===== src/rtl/hazard_pkg.sv =====
// Shared types and helpers for the hazard scoreboard: register/latency widths,
// latency clamping and per-source index extraction.
package hazard_pkg;

    localparam int NUM_REGS = 32;
    localparam int REG_AW   = $clog2(NUM_REGS);
    localparam int MAX_LAT  = 3;
    localparam int LAT_W    = $clog2(MAX_LAT + 1);
    localparam int MAX_SRC  = 4;

    typedef logic [LAT_W-1:0]  lat_t;
    typedef logic [REG_AW-1:0] reg_idx_t;

    // A zero latency still occupies the writeback slot for one cycle.
    function automatic lat_t clamp_lat(input lat_t lat);
        if (lat == lat_t'(0)) begin
            return lat_t'(1);
        end
        if (lat > lat_t'(MAX_LAT)) begin
            return lat_t'(MAX_LAT);
        end
        return lat;
    endfunction

    function automatic reg_idx_t src_idx(input logic [MAX_SRC*REG_AW-1:0] vec, input int i);
        return vec[i*REG_AW +: REG_AW];
    endfunction

endpackage


===== src/rtl/sb_entry.sv =====
// One scoreboard slot: a countdown of cycles until the pending write to this
// register lands in the register file.
module sb_entry
    import hazard_pkg::*;
(
    input  logic clk,
    input  logic reset,
    input  logic load,
    input  lat_t load_lat,
    output lat_t cnt,
    output logic busy,
    output logic is_one
);

    lat_t cnt_q;
    lat_t cnt_d;

    // A new load wins over the decrement of the write it replaces.
    always_comb begin
        cnt_d = cnt_q;
        if (load) begin
            cnt_d = load_lat;
        end else if (cnt_q != lat_t'(0)) begin
            cnt_d = cnt_q - lat_t'(1);
        end
    end

    always_ff @(posedge clk) begin
        if (reset) begin
            cnt_q <= '0;
        end else begin
            cnt_q <= cnt_d;
        end
    end

    assign cnt    = cnt_q;
    assign busy   = (cnt_q != lat_t'(0));
    assign is_one = (cnt_q == lat_t'(1));

endmodule


===== src/rtl/hazard_scoreboard.sv =====
// ID-stage RAW/WAW issue gate built on per-register countdown entries, with a
// saturating stall counter. Define HAZARD_SB_FORWARDING_EN to bypass cnt==1 producers.
module hazard_scoreboard
    import hazard_pkg::*;
#(
    parameter int NUM_SRC = 2,
    parameter int CNT_W   = 16
) (
    input  logic                      clk,
    input  logic                      reset,
    input  logic                      issue_valid,
    input  logic                      issue_we,
    input  logic [REG_AW-1:0]         issue_rd,
    input  logic [LAT_W-1:0]          issue_lat,
    input  logic                      flush,
    input  logic [NUM_SRC-1:0]        src_valid,
    input  logic [NUM_SRC*REG_AW-1:0] src_reg,
    output logic                      stall,
    output logic [NUM_SRC-1:0]        fwd_sel,
    output logic                      issue_accept,
    output logic [NUM_REGS-1:0]       busy_vec,
    output logic [CNT_W-1:0]          stall_cnt
);

    lat_t                      eff_lat;
    lat_t                      cnt_arr [NUM_REGS];
    logic [NUM_REGS-1:0]       busy_w;
    logic [NUM_REGS-1:0]       one_w;
    logic [NUM_REGS-1:1]       load_vec;
    logic [MAX_SRC*REG_AW-1:0] src_ext;
    logic [NUM_SRC-1:0]        raw_hz;
    logic [NUM_SRC-1:0]        fwd_hit;
    logic                      waw_hz;
    logic [CNT_W-1:0]          stall_cnt_q;
    logic [CNT_W-1:0]          stall_cnt_d;

    assign eff_lat = clamp_lat(issue_lat);
    assign src_ext = (MAX_SRC*REG_AW)'(src_reg);

    // Register 0 is hardwired zero, so it has no entry and is never pending.
    assign cnt_arr[0] = '0;
    assign busy_w[0]  = 1'b0;
    assign one_w[0]   = 1'b0;

    for (genvar r = 1; r < NUM_REGS; r++) begin : g_entry
        assign load_vec[r] = issue_accept & issue_we & (issue_rd == REG_AW'(r));

        sb_entry u_entry (
            .clk      (clk),
            .reset    (reset),
            .load     (load_vec[r]),
            .load_lat (eff_lat),
            .cnt      (cnt_arr[r]),
            .busy     (busy_w[r]),
            .is_one   (one_w[r])
        );
    end

    always_comb begin
        reg_idx_t idx;
        idx     = '0;
        raw_hz  = '0;
        fwd_hit = '0;
        for (int i = 0; i < NUM_SRC; i++) begin
            idx = src_idx(src_ext, i);
            if (src_valid[i]) begin
`ifdef HAZARD_SB_FORWARDING_EN
                // A producer at cnt==1 is on the bypass network this cycle.
                if (one_w[idx]) begin
                    fwd_hit[i] = 1'b1;
                end else begin
                    raw_hz[i] = busy_w[idx];
                end
`else
                raw_hz[i] = busy_w[idx] | one_w[idx];
`endif
            end
        end
    end

    // Keeps writebacks in order: a new write may not finish before an older one to rd.
    assign waw_hz = issue_valid & issue_we & (issue_rd != '0) & (cnt_arr[issue_rd] > eff_lat);

    assign stall        = reset | (issue_valid & ((|raw_hz) | waw_hz));
    assign issue_accept = issue_valid & ~stall & ~flush & ~reset;
    assign fwd_sel      = reset ? '0 : fwd_hit;
    assign busy_vec     = busy_w;

    always_comb begin
        stall_cnt_d = stall_cnt_q;
        if (issue_valid && stall && !reset && (stall_cnt_q != '1)) begin
            stall_cnt_d = stall_cnt_q + CNT_W'(1);
        end
    end

    always_ff @(posedge clk) begin
        if (reset) begin
            stall_cnt_q <= '0;
        end else begin
            stall_cnt_q <= stall_cnt_d;
        end
    end

    assign stall_cnt = stall_cnt_q;

endmodule


===== config.mk =====
export PLATFORM = ihp-sg13g2
export DESIGN_NAME = hazard_scoreboard
export DESIGN_NICKNAME = d
export VERILOG_FILES = /design/src/rtl/hazard_pkg.sv /design/src/rtl/sb_entry.sv /design/src/rtl/hazard_scoreboard.sv
export SDC_FILE = /design/constraint.sdc
export NUM_CORES = 1
export LEC_CHECK = 0
export BUFFER_PORTS_ARGS = -buffer_cell sg13g2_buf_2
export CAP_MARGIN = 20
export CORE_AREA = 18 18 172 160
export CTS_CLUSTER_DIAMETER = 30
export DETAILED_ROUTE_END_ITERATION = 8
export DIE_AREA = 0 0 190 178
export PLACE_DENSITY = 0.69
export SYNTH_ARGS = -nofsm -noshare
export SYNTH_HDL_FRONTEND = slang
export SYNTH_SLANG_ARGS = --single-unit

===== constraint.sdc =====
create_clock -name clk -period 2.3 [get_ports clk]
set_input_delay 0.23 -clock clk [delete_from_list [all_inputs] [get_ports clk]]
set_output_delay 0.23 -clock clk [all_outputs]
set_load 0.03 [all_outputs]

==> results.md, run 1 <==
Clock tree:
- The quantity of hold-fixing buffers added after cts is 0.
- For the worst-skew pair, the clock arrives at the later sink with an insertion delay of around 0.30 ns.
- The total number of H-tree levels is 4.
- No sink is reached through more buffers than the 2 on the longest clock path.
- The number of setup buffers added after CTS is 2.
- The clock tree from TritonCTS is built.
- Clock tree synthesis selected as its root buffer the cell sg13g2_buf_8.
- The number of resized instances in the post-cts repair step is 0.
- The number of clock buffers inserted by TritonCTS is 17.
- Clock-pin slew was measured on the worst setup and hold paths at about 0.03 ns.
- The number of sinks handled by clock tree synthesis is 78.

Hold path:
- Counting instances, the worst hold path has a depth of 3.
- The capture endpoint of the worst hold path is stall_cnt[15]$_SDFFE_PP0P_.
- The critical hold path startpoint is issue_valid.
- The class of the tightest hold or removal check is input port to flop.

Worst setup path:
- The nature of the critical path endpoint is a primary output.
- The worst setup path is launched from a flop.
- At the worst endpoint, the arrival time is just under 2 ns.
- For flop-to-flop paths, the worst setup slack is 0.31 ns.
- In this run the critical register-to-register path is launched from g_entry[25].u_entry.cnt[1]$_SDFFE_PP0P_.
- Data on the critical path is required at its endpoint by 2.07 ns.
- Counting cells, the worst reg-to-reg path comes to 9.
- The classification of the worst setup path is flop to primary output.
- The worst reg2reg path endpoint is g_entry[23].u_entry.cnt[1]$_SDFFE_PP0P_.
- The peak fanout along the critical path is 4.
- The launch point of the critical path is g_entry[25].u_entry.cnt[1]$_SDFFE_PP0P_.

Power:
- The internal portion of the total power is 2.98 mW.
- Sequential cells account for 51.3% of the total power.
- The analysis attributes to net switching a power of 0.607 mW.
- The peak supply drop is 3.00 mV.
- Summing internal, switching and leakage power gives 3.59 mW.
- Per report_power, the combinational group accounts for roughly 6.6% of the total.
- The part of the power in the clock network is 42.2%.
- The areal power density over the cells is 297 nW/µm².
- The analysis attributes to cell leakage a power of ~650 nW.
- The switching share of power is 16.9%.

Logic synthesis:
- For this run, the number of Yosys warnings is 1.
- The sequential fraction of the synthesis area is a little over a third.
- Summed over all instances, the cell type with the most area after synthesis is sg13g2_dfrbpq_1.
- The number of distinct library cells after synthesis is 33.
- Each instance of the synthesized netlist takes up on average 16.5 µm².
- Counting every instance in the synthesized netlist gives 633.
- After synthesis the netlist holds a flip-flop and latch count of between 70 and 80.
- In this run the cell area of the synthesized design comes to 10400 µm².
- The share of synthesized area in the top cell type comes to 36.6%.
- After synthesis, the cell types taking the most area are sg13g2_dfrbpq_1 37%, sg13g2_mux2_1 13%, sg13g2_mux4_1 11%.
- The main flop type after synthesis is sg13g2_dfrbpq_1.

Floorplanning:
- The initialized floorplan defines 37 standard-cell rows.
- The number of top-level pins is 76.
- The design received a total of 0 well taps at floorplan.
- The die is 190 µm wide.
- The die is 178 µm tall.
- The die covers 33800 µm².
- The initial utilization of the core area, before any placement, comes to 48.6%.
- The placeable core region is 21500 µm².

Routing:
- The number of optimization iterations in the first detailed-route pass is 4.
- After detailed routing, the average wire length per cell comes to just under 30 µm.
- In this run, the number of DRC markers left after iteration 0 of detailed routing was 220.
- The remaining number of nets flagged by the antenna check after routing is 0.
- The vias per cell is a little over 6.
- The final layout contains routed wiring with a total length of 22.9 mm.
- The via count of the routed design is around 4800.
- For this run, design rule violations remaining after detail routing come to 0.

STA:
- The total negative slack is 0 ns.
- The final count of pins violating max slew came to 0.
- The worst pin sits at a relative slew slack of 84.3%.
- Setup violations remaining at the end of the flow were counted as 0.
- Between clock sinks in the finished design, the worst skew comes to 0.00530 ns.
- The final number of hold-violating endpoints was 0.
- Timing would allow up to 463 MHz.
- The transition at the pin with the smallest max-transition slack is 0.395 ns.
- The clock period could shrink to 2.16 ns.
- The number of max-fanout violations in the final report is 1.
- The final clock period utilization by the worst path is a little over nine tenths.
- Setup repair after global routing left no endpoint under its margin.

Global route:
- For this run, global-route usage on Metal4 was measured as 0.350%.
- In the global route stage, Metal2 resource usage came out at between 20% and 30%.
- The Metal3 track demand over resource is 14.8%.
- The wire length of the first global-routing pass is ~35 mm.
- The pin count of the biggest net entering global routing is 17.
- The remaining global-route overflow is 0.
- The via count of the first global-routing pass is 4965.
- Metal2 is the most crowded layer.
- Global routing consumed, over all layers together, 9.33% of the routing resources.
- The initial antenna violation count came to 0.

Run status:
- The run finished, with violations left.
- The final reports fail on max-fanout violations.

Cells and area:
- The synthesis-to-layout area growth is 15.8%.
- In the layout the commonest cells are 78 x sg13g2_dfrbpq_1, 78 x sg13g2_tiehi, 75 x sg13g2_mux2_1.
- With fillers left out, the area of the finished cells amounts to about 12000 µm².
- The number of nets at the end of the flow is 799.
- The number of antenna repair diodes is 0.
- The share of layout cells above drive strength 1 is ~15%.

Place:
- The count of buffers added on input and output ports is 72.
- The sum of net half-perimeters after detailed placement is 18.4 mm.
- The final weighted congestion in routability-driven placement is about 0.5.
- Summing all placed instances gives a cell area of between 10000 and 15000 µm².

Flow run:
- The tool flagged a number of max-cap violations equal to 0.
[flip-flops by register name, summed over array words and instances, names as in the netlist]
name and cells:
stall_cnt 16, g_entry.u_entry.cnt 62
[power by group through the flow]
stage,logic [mW],clock network (mW),registers [mW]
global route,0.254,1.59,1.84
finish,0.236,1.51,1.84
floorplan,0.181,0,1.86
CTS,0.232,1.53,1.84
global placement,0.225,0,1.86
detailed placement,0.229,0,1.86
[routing by layer]
metal   part of all wire, %  routed length [µm]
Metal2                   51               11700
Metal4                  4.1                 948
Metal5                    0                   0
Metal3                   45               10300
[critical path: stages, from the launching register on]
cell and delay (ns):
sg13g2_dfrbpq_1 0.18, sg13g2_inv_1 0.06, sg13g2_nand2_1 0.15, sg13g2_mux4_1 0.26
sg13g2_mux4_1 0.20, sg13g2_a22oi_1 0.20, sg13g2_nand3_1 0.14, sg13g2_buf_4 0.12
sg13g2_buf_1 0.09, sg13g2_a21o_1 0.12, sg13g2_buf_2 0.11
[stage by stage]
stage | cells | hold WS, ns | util [%] | worst slack [ns]
floorplan | 712 | 0.352 | - | 0.270
global placement | 754 | 0.320 | 52.7 | 0.143
detailed placement | 754 | 0.342 | 52.7 | 0.0472
CTS | 775 | 0.165 | 56.3 | 0.139
global route | 775 | 0.177 | 56.3 | 0.0238
finish | 775 | 0.176 | 56.3 | 0.142
[logic make-up (layout without fill, tap and decap cells)]
group	after synthesis	count (layout)	synth area share (%)
compound gates	31	31	3.30
buf+inv	153	216	10.9
flops	78	78	36.6
mux	104	104	23.6
other cells	2	81	0.139
simple gates	265	265	25.5
[Yosys cell counts, types with 4 or more instances]
master and count:
sg13g2_a221oi_1 8, sg13g2_mux2_1 75, sg13g2_nand4_1 16, sg13g2_buf_4 6
sg13g2_inv_1 71, sg13g2_or2_1 30, sg13g2_or3_1 6, sg13g2_and4_1 7
sg13g2_nor3_2 13, sg13g2_nor4_1 6, sg13g2_nand2b_1 9, sg13g2_nor3_1 65
sg13g2_and2_1 11, sg13g2_a21oi_1 10, sg13g2_buf_8 4, sg13g2_nand3_1 12
sg13g2_and3_1 4, sg13g2_buf_2 6, sg13g2_o21ai_1 6, sg13g2_nor2b_1 17
sg13g2_buf_1 63, sg13g2_nor4_2 10, sg13g2_nor2_1 28, sg13g2_a21o_1 4
sg13g2_dfrbpq_1 78, sg13g2_or4_1 4, sg13g2_mux4_1 29, sg13g2_nand2_1 27
[final cells by class]
class	instances	area, µm²
multi-input combinational	400	5470
sequential	78	3820
clock inverter	2	10.9
fill	1165	9380
timing repair buffer	124	1060
inverter	73	401
tie	81	588
clock buffer	17	749
[worst max-delay path by stage]
stage                     slack, ns            to
after global routing           0.02         stall
after floorplan                0.27  issue_accept
final                          0.14         stall
after global placement         0.14         stall
after CTS                      0.14         stall
after detailed placement       0.05         stall
(Power assumes the default switching activity.)
==> run 2, diff against run 1 <==
Settings changed: BUFFER_PORTS_ARGS -buffer_cell sg13g2_buf_2 to -buffer_cell sg13g2_buf_4.
==> run 2 against run 1 <==
Net effect:
- the run still ends with max-fanout violations unresolved
- clock skew increased by 0.0060 ns
- utilization grew 1.8 points
- routed wire length decreased by 2.0%
- setup slack gained 0.078 ns
- worst hold slack lost 0.017 ns
- register-to-register slack worse by 0.05 ns
- global-route usage is 0.16 points lower
- critical path type unchanged
- critical endpoint is now issue_accept
- largest power group unchanged
==> results.md, run 2 (synthesis results as in run 1) <==
Global route:
- The remaining global-route overflow is 0.
- The global-route usage over all layers is 9.17%.
- The via count of the first global-routing pass is 4923.
- The initial antenna violation count came to 0.
- The pin count of the biggest net entering global routing is 17.
- The first global-routing pass estimated 34.6 mm of wire.

STA:
- The number of max-fanout violations in the final report is 1.
- The shortest period the worst path allows is 2.08 ns.
- The final count of pins violating max slew is 0.
- The final number of hold-violating endpoints is 0.
- The final count of negative-setup-slack endpoints is 0.
- The worst pin sits at a relative slew slack of 83.1%.
- The worst setup slack after layout is between 0.2 and 0.25 ns.
- The total negative slack is 0 ns.
- The final clock period utilization by the worst path is about nine tenths.
- For the pin with the worst max-slew slack, the measured transition is 0.424 ns.
- Setup repair after global routing left no endpoint under its margin.
- The worst clock skew is 0.0113 ns.
- Timing would allow up to 481 MHz.

Cells and area:
- The number of antenna diodes in the final layout is 0.
- The register with the most flip-flops in the layout has 62 of them.
- The core utilization of the finished layout is 58.1%.
- In the layout the commonest cells are 78 x sg13g2_dfrbpq_1, 78 x sg13g2_tiehi, 75 x sg13g2_mux2_1, 75 x sg13g2_buf_4, 73 x sg13g2_inv_1.
- The post-route netlist has 15.7% of its cells at a drive strength greater than 1.
- The synthesis-to-layout area growth is 19.5%.
- In the final design database the tool counted 797 nets.
- For this run, the number of standard cells in the final layout without fillers is between 700 and 800.
- The number of fill cells in the layout is 1158.

Place:
- In this run, placement finished with an instance count of about 750.
- The HPWL after detailed placement is ~18 mm.
- At the end of routability-driven placement, the weighted congestion stood at approximately 0.51.
- Buffers placed on the I/O ports in this run total 72.
- The post-placement setup slack is 0.0790 ns.

Clock tree:
- TritonCTS created 17 clock buffers.
- The H-tree was split into 4 levels.
- The clock latency reported for the late side of the worst-skew pair is 0.30 ns.
- The quantity of hold-fixing buffers added after cts is 0.
- The clock drives 78 sinks.
- The tree is rooted in a sg13g2_buf_8.
- The number of resized instances in the post-cts repair step is 0.
- The clock input transition at the sequential cells of the worst setup and hold paths is 0.03 ns.
- The number of buffers on the longest clock path is 2.
- The clock tree from TritonCTS is built.

Floorplanning:
- After floorplanning, the core was sized to cover 21500 µm².
- The die covers between 30000 and 40000 µm².
- For this floorplan the total number of well-tap instances is 0.
- The overall die height is 178 µm.
- 76 I/O pins were placed.
- The die span in x is between 150 and 200 µm.
- The initialized floorplan defines 37 standard-cell rows.
- The effective utilization at floorplan is ~49%.

Routing:
- The first TritonRoute pass finished after 4 iterations.
- The via count of the routed design is 4775.
- The remaining number of nets flagged by the antenna check after routing is 0.
- The vias per cell is 6.18.
- The DRC violation total after the first TritonRoute iteration is 244.
- The total wire length is 22.5 mm.
- After detailed routing, the number of remaining DRC violations is 0.
- The final routed wire length divided by cell count is 29.1 µm.

Worst setup path:
- For this design, the slowest cell found on the critical path is sg13g2_mux4_1.
- The classification of the worst setup path is flop to primary output.
- Data on the critical path arrives at its endpoint at 1.85 ns.
- The signal on the critical path passes through mux4_1, mux4_1, nor2_1, nor4_1, nor4_1, nand3_1, buf_4, nor4_1, buf_4.
- The worst setup path is launched from a flop.
- For this run, the slowest stage of the critical path takes around 0.23 ns.
- The peak fanout along the critical path is 4.
- The most numerous cell type found on the critical path is sg13g2_nor4_1.
- For the worst setup path, the data required time is approximately 2.1 ns.
- The nature of the critical path endpoint is a primary output.

Power:
- IR analysis of the VDD net gives a maximum drop of a little over 9 mV.
- In this run the static leakage power is about 630 nW.
- The areal power density over the cells is 287 nW/µm².
- The overall power after layout is 3.58 mW.

Run status:
- The final reports fail on max-fanout violations.
- The flow ran to the end, but the final reports show violations.

Flow run:
- The number of max-capacitance violations reported is 0.

Hold path:
- The class of the tightest hold or removal check is input port to flop.
-- run 2: per-layer routing --
layer   vias up  global-route usage [%]  routed length (µm)
Metal5        -                       0                   0
Metal4        0                   0.404                 815
Metal3      111                    15.0               10400
Metal2     2197                    22.2               11300
Metal1     2467                       -                   -
-- run 2: path summary, 6_finish.rpt --
path         cells after the start  slack, ns                    endpoint                                    start
max                              9       0.22                issue_accept  g_entry[29].u_entry.cnt[0]$_SDFFE_PP0P_
min                              3       0.16  stall_cnt[15]$_SDFFE_PP0P_                              issue_valid
min reg2reg                      2       0.35  stall_cnt[15]$_SDFFE_PP0P_               stall_cnt[15]$_SDFFE_PP0P_
max reg2reg                     12       0.26   stall_cnt[3]$_SDFFE_PP0P_   g_entry[5].u_entry.cnt[0]$_SDFFE_PP0P_
-- run 2: through the flow --
| step | instance area, µm² | hold slack, ns |
|---|---|---|
| floorplan | 11000 | 0.352 |
| global placement | 11700 | 0.327 |
| finish | 12500 | 0.159 |
| global route | 12500 | 0.129 |
| CTS | 12500 | 0.143 |
| detailed placement | 11700 | 0.336 |
-- run 2: critical path: cells and delay by family (launching register included) --
family	cells	cell delay, ns
AND/OR/NAND/NOR	5	0.63
multiplexers	2	0.44
flip-flops	1	0.20
buffers and inverters	2	0.27
-- run 2: layout make-up --
cell class | instances | area, µm² | share of cell area, %
timing repair buffer | 122 | 1440 | 11.5
tie | 81 | 588 | 4.71
sequential | 78 | 3820 | 30.6
inverter | 73 | 401 | 3.21
clock inverter | 2 | 10.9 | 0.0872
multi-input combinational | 400 | 5470 | 43.9
clock buffer | 17 | 749 | 6.00
-- run 2: what timing repair did --
action                                  in CTS  in global routing
endpoints found under the hold margin        0                  0
endpoints found under the setup margin       0                  2
setup buffers                                0                  2
-- run 2: report_power, final --
| group | switching, mW | internal [mW] |
|---|---|---|
| Clock | 0.454 | 1.04 |
| Combinational | 0.133 | 0.110 |
| Sequential | 0.00141 | 1.84 |
==> run 3, diff against run 2 <==
Settings changed: ABC_AREA set to 1, CORE_AREA 18 18 172 160 to 18 18 178 165, DIE_AREA 0 0 190 178 to 0 0 196 183, PLACE_DENSITY 0.69 to 0.68.
==> run 3 against run 2 <==
Net effect:
- the run still ends with max-fanout violations unresolved
- die area is 6.1% higher
- setup slack improved by 0.0078 ns
- first-iteration DRC count up 17%
- utilization about the same
- sequential power barely moved
- fmax rose by 0.38%
==> results.md, run 3 <==
STA:
- The total negative slack is 0 ns.
- The number of max-fanout violations in the final report is 1.
- The max-slew headroom at the worst pin is between 80% and 90%.
- At the pin with the least slew margin, the transition time is 0.285 ns.
- The shortest period the worst path allows is 2.07 ns.
- The final number of hold-violating endpoints is 0.
- Setup repair after global routing left no endpoint under its margin.
- The clock arrives with 0.00723 ns of skew.
- Hold is met by ~0.09 ns.
- The final count of pins violating max slew is 0.
- Static timing analysis puts the maximum clock frequency at 482 MHz.
- The final clock period utilization by the worst path is 90.1%.
- Setup violations remaining at the end of the flow were counted as 0.

Power:
- The peak supply drop is 10.1 mV.
- The reported leakage power is 659 nW.
- The areal power density over the cells is 267 nW/µm².

Worst setup path:
- STA classifies the critical path endpoint as a flop.
- Data on the critical path is required at its endpoint by 2.47 ns.
- The classification of the worst setup path is flop to flop.
- In this run the worst path has a maximum fanout of 8.
- The data arrival at the endpoint of the critical path is 2.25 ns.
- The startpoint class of the critical path is a flop.

Place:
- Input and output buffers added on the ports amount to 72.
- The final weighted congestion in routability-driven placement is 0.506.
- The sum of net half-perimeters after detailed placement is just under 20 mm.

Cells and area:
- The number of fill cells in the layout is between 1000 and 1500.
- The synthesis-to-layout area growth is 18.1%.
- The repair_antennas step left the layout with diodes totalling 0.
- The share of layout cells above drive strength 1 is 17.1%.
- Leaving out fill and tap cells, the most frequent cells in the layout are 329 x sg13g2_nand2_1, 97 x sg13g2_nand3_1, 93 x sg13g2_nor2_1.
- The most common cell after layout, fill and taps aside is sg13g2_nand2_1.
- The register with the most flip-flops in the layout has 62 of them.
- The final layout contains 1152 nets.

Global route:
- For this run the aggregate overflow at the end of global routing stands at 0.
- Entering global routing, the biggest net connects 17 pins.
- Global routing used 9.23% of the available tracks.
- The via count of the first global-routing pass was 6146.
- The first global-routing pass estimated about 38 mm of wire.
- The initial antenna violation count is 0.

Logic synthesis:
- The average cell area after synthesis is around 12 µm².
- The number of distinct library cells after synthesis is 27.
- The count of synthesis-stage warnings from yosys is 1.
- Of all cell types, the one taking the most synthesized area is sg13g2_dfrbpq_1.
- The share of the Yosys chip area taken by registers is 33.9%.
- The register bit count reported by yosys is 78.
- The synthesized instance count is around 970.
- By instance count, the leading cell after synthesis is sg13g2_nand2_1.
- In the synthesized netlist the dominant register cell turns out to be sg13g2_dfrbpq_1.
- The summed instance area of the synthesized netlist is 11300 µm².
- Sorting the synthesized cells by area gives the leading types as sg13g2_dfrbpq_1 34%, sg13g2_nand2_1 21%, sg13g2_nand3_1 7.8%.
- The share of the synthesized area in the top cell type is 33.9%.
- After synthesis, the most frequently instantiated cells are 329 x sg13g2_nand2_1, 97 x sg13g2_nand3_1, 94 x sg13g2_nor2_1.

Floorplanning:
- The overall die area is 35900 µm².
- The effective utilization at floorplan is 49.2%.
- The overall die height is 183 µm.
- The total number of placement rows is 38.
- During I/O placement, the number of pins put on the boundary was 76.
- The die is 196 µm wide.
- The placeable core region is about 23000 µm².
- The number of well taps is 0.

Clock tree:
- The buffer cell driving the clock tree root is sg13g2_buf_8.
- At the later pin of the worst-skew pair, clock insertion delay measures 0.30 ns.
- The number of clock buffers inserted by TritonCTS is 17.
- The quantity of hold-fixing buffers added after cts is 0.
- Counting every sink on the clock net gives 78.
- The total number of H-tree levels is 4.
- TritonCTS built the clock tree.
- Counting along the longest clock path gives a buffer depth of 2.
- Clock-pin slew was measured on the worst setup and hold paths at 0.03 ns.

Routing:
- After detailed routing, the wire length on Metal2 is 11.7 mm.
- The via count of the routed design is 5965.
- After detailed routing, the Metal4 layer carries 754 µm of wire.
- After detailed routing, the number of vias per cell comes to about 5.3.
- The pre-antenna-repair detailed-routing pass consisted of 4 iterations.
- The remaining number of nets flagged by the antenna check after routing is 0.
- Summed over all layers, the routed wires come to 24.1 mm.
- The final routed wire length divided by cell count is 21.4 µm.
- Wire segments on Metal3 add up to between 10 and 15 mm in the final route.
- For this run, design rule violations remaining after detail routing come to 0.
- In this run, the number of DRC markers left after iteration 0 of detailed routing was 286.

Run status:
- The run finished, with violations left.
- The checks that failed: max-fanout violations.

Flow run:
- Across the run, the number of max-cap violations was 0.

Hold path:
- The tightest min-delay check is of the input port to flop type.
-- run 3: cell count changes after synthesis, sizes merged, moves of 12 or more --
cell	before	now
nand2	27	361
nor2b	17	74
nor4	16	0
inv	73	85
mux2	75	0
nor3	78	18
mux4	29	0
nand3	12	97
or2	30	0
nand4	16	2
nor2	28	127
nand2b	9	21
-- run 3: metal layers --
| metal | track usage, % | share of wire, % | vias up |
|---|---|---|---|
| Metal5 | 0 | 0 | - |
| Metal4 | 0.299 | 3.1 | 0 |
| Metal3 | 16.2 | 48 | 100 |
| Metal2 | 20.9 | 49 | 2620 |
| Metal1 | - | - | 3245 |
-- run 3: repair_timing --
item,4_1_cts,5_1_grt
setup buffers,0,0
setup endpoints to repair,0,6
resized for setup,0,3
-- run 3: logic make-up after synthesis --
| kind of cell | count (synthesis) | synth area share [%] |
|---|---|---|
| simple gates | 700 | 51.1 |
| buf+inv | 157 | 11.6 |
| compound gates | 34 | 2.83 |
| other cells | 2 | 0.129 |
| flops | 78 | 33.9 |
| xor+xnor | 3 | 0.387 |
-- run 3: stage by stage --
stage / instance area [µm²] / cells / setup slack (ns) / util, % / power (mW)
final: 13300 / 1128 / 0.227 / 58.1 / 3.55
after global placement: 12500 / 1109 / 0.144 / 54.7 / 2.08
after global routing: 13300 / 1128 / 0.00298 / 58.1 / 3.66
after floorplan: 11800 / 1053 / 0.525 / - / 2.01
after CTS: 13300 / 1128 / 0.168 / 58.0 / 3.58
after detailed placement: 12500 / 1109 / 0.119 / 54.7 / 2.08
-- run 3: layout make-up --
cell class | count | area, µm² | area share [%]
multi-input cells | 737 | 6130 | 46.1
repair buffers | 128 | 1520 | 11.4
inverters | 85 | 479 | 3.60
flip-flops and latches | 78 | 3820 | 28.7
clock buffers | 17 | 749 | 5.63
tie cells | 81 | 588 | 4.42
clock inverters | 2 | 10.9 | 0.0818
-- run 3: power breakdown --
part / switching (mW) / total (mW) / internal, mW
registers: 0.00158 / 1.84 / 1.84
clock network: 0.447 / 1.49 / 1.04
logic: 0.151 / 0.223 / 0.0721
-- run 3: path summary, 6_finish.rpt --
check                                               start                                 endpoint  slack, ns  cells after the start
hold / removal                                      reset               stall_cnt[13]$_SDFFE_PP0P_       0.09                      2
setup reg to reg  g_entry[21].u_entry.cnt[1]$_SDFFE_PP0P_  g_entry[28].u_entry.cnt[0]$_SDFFE_PP0P_       0.23                     17
hold reg to reg                 stall_cnt[3]$_SDFFE_PP0P_                stall_cnt[3]$_SDFFE_PP0P_       0.33                      2
setup / recovery  g_entry[21].u_entry.cnt[1]$_SDFFE_PP0P_  g_entry[28].u_entry.cnt[0]$_SDFFE_PP0P_       0.23                     17
-- run 3: worst max-delay path, cell delays in order, from the launching register on --
cell,delay (ns)
sg13g2_dfrbpq_1,0.21
sg13g2_nor2_1,0.20
sg13g2_nor2_1,0.09
sg13g2_nor3_1,0.13
sg13g2_nand2_1,0.07
sg13g2_nand3_1,0.04
sg13g2_nand3_1,0.08
sg13g2_nand3_1,0.06
sg13g2_nand2_1,0.10
sg13g2_nor2_2,0.08
sg13g2_nand4_1,0.15
sg13g2_buf_1,0.13
sg13g2_nor3_2,0.11
sg13g2_buf_8,0.11
sg13g2_buf_1,0.14
sg13g2_nand2_1,0.10
sg13g2_nand2_1,0.04
sg13g2_nor2b_1,0.09
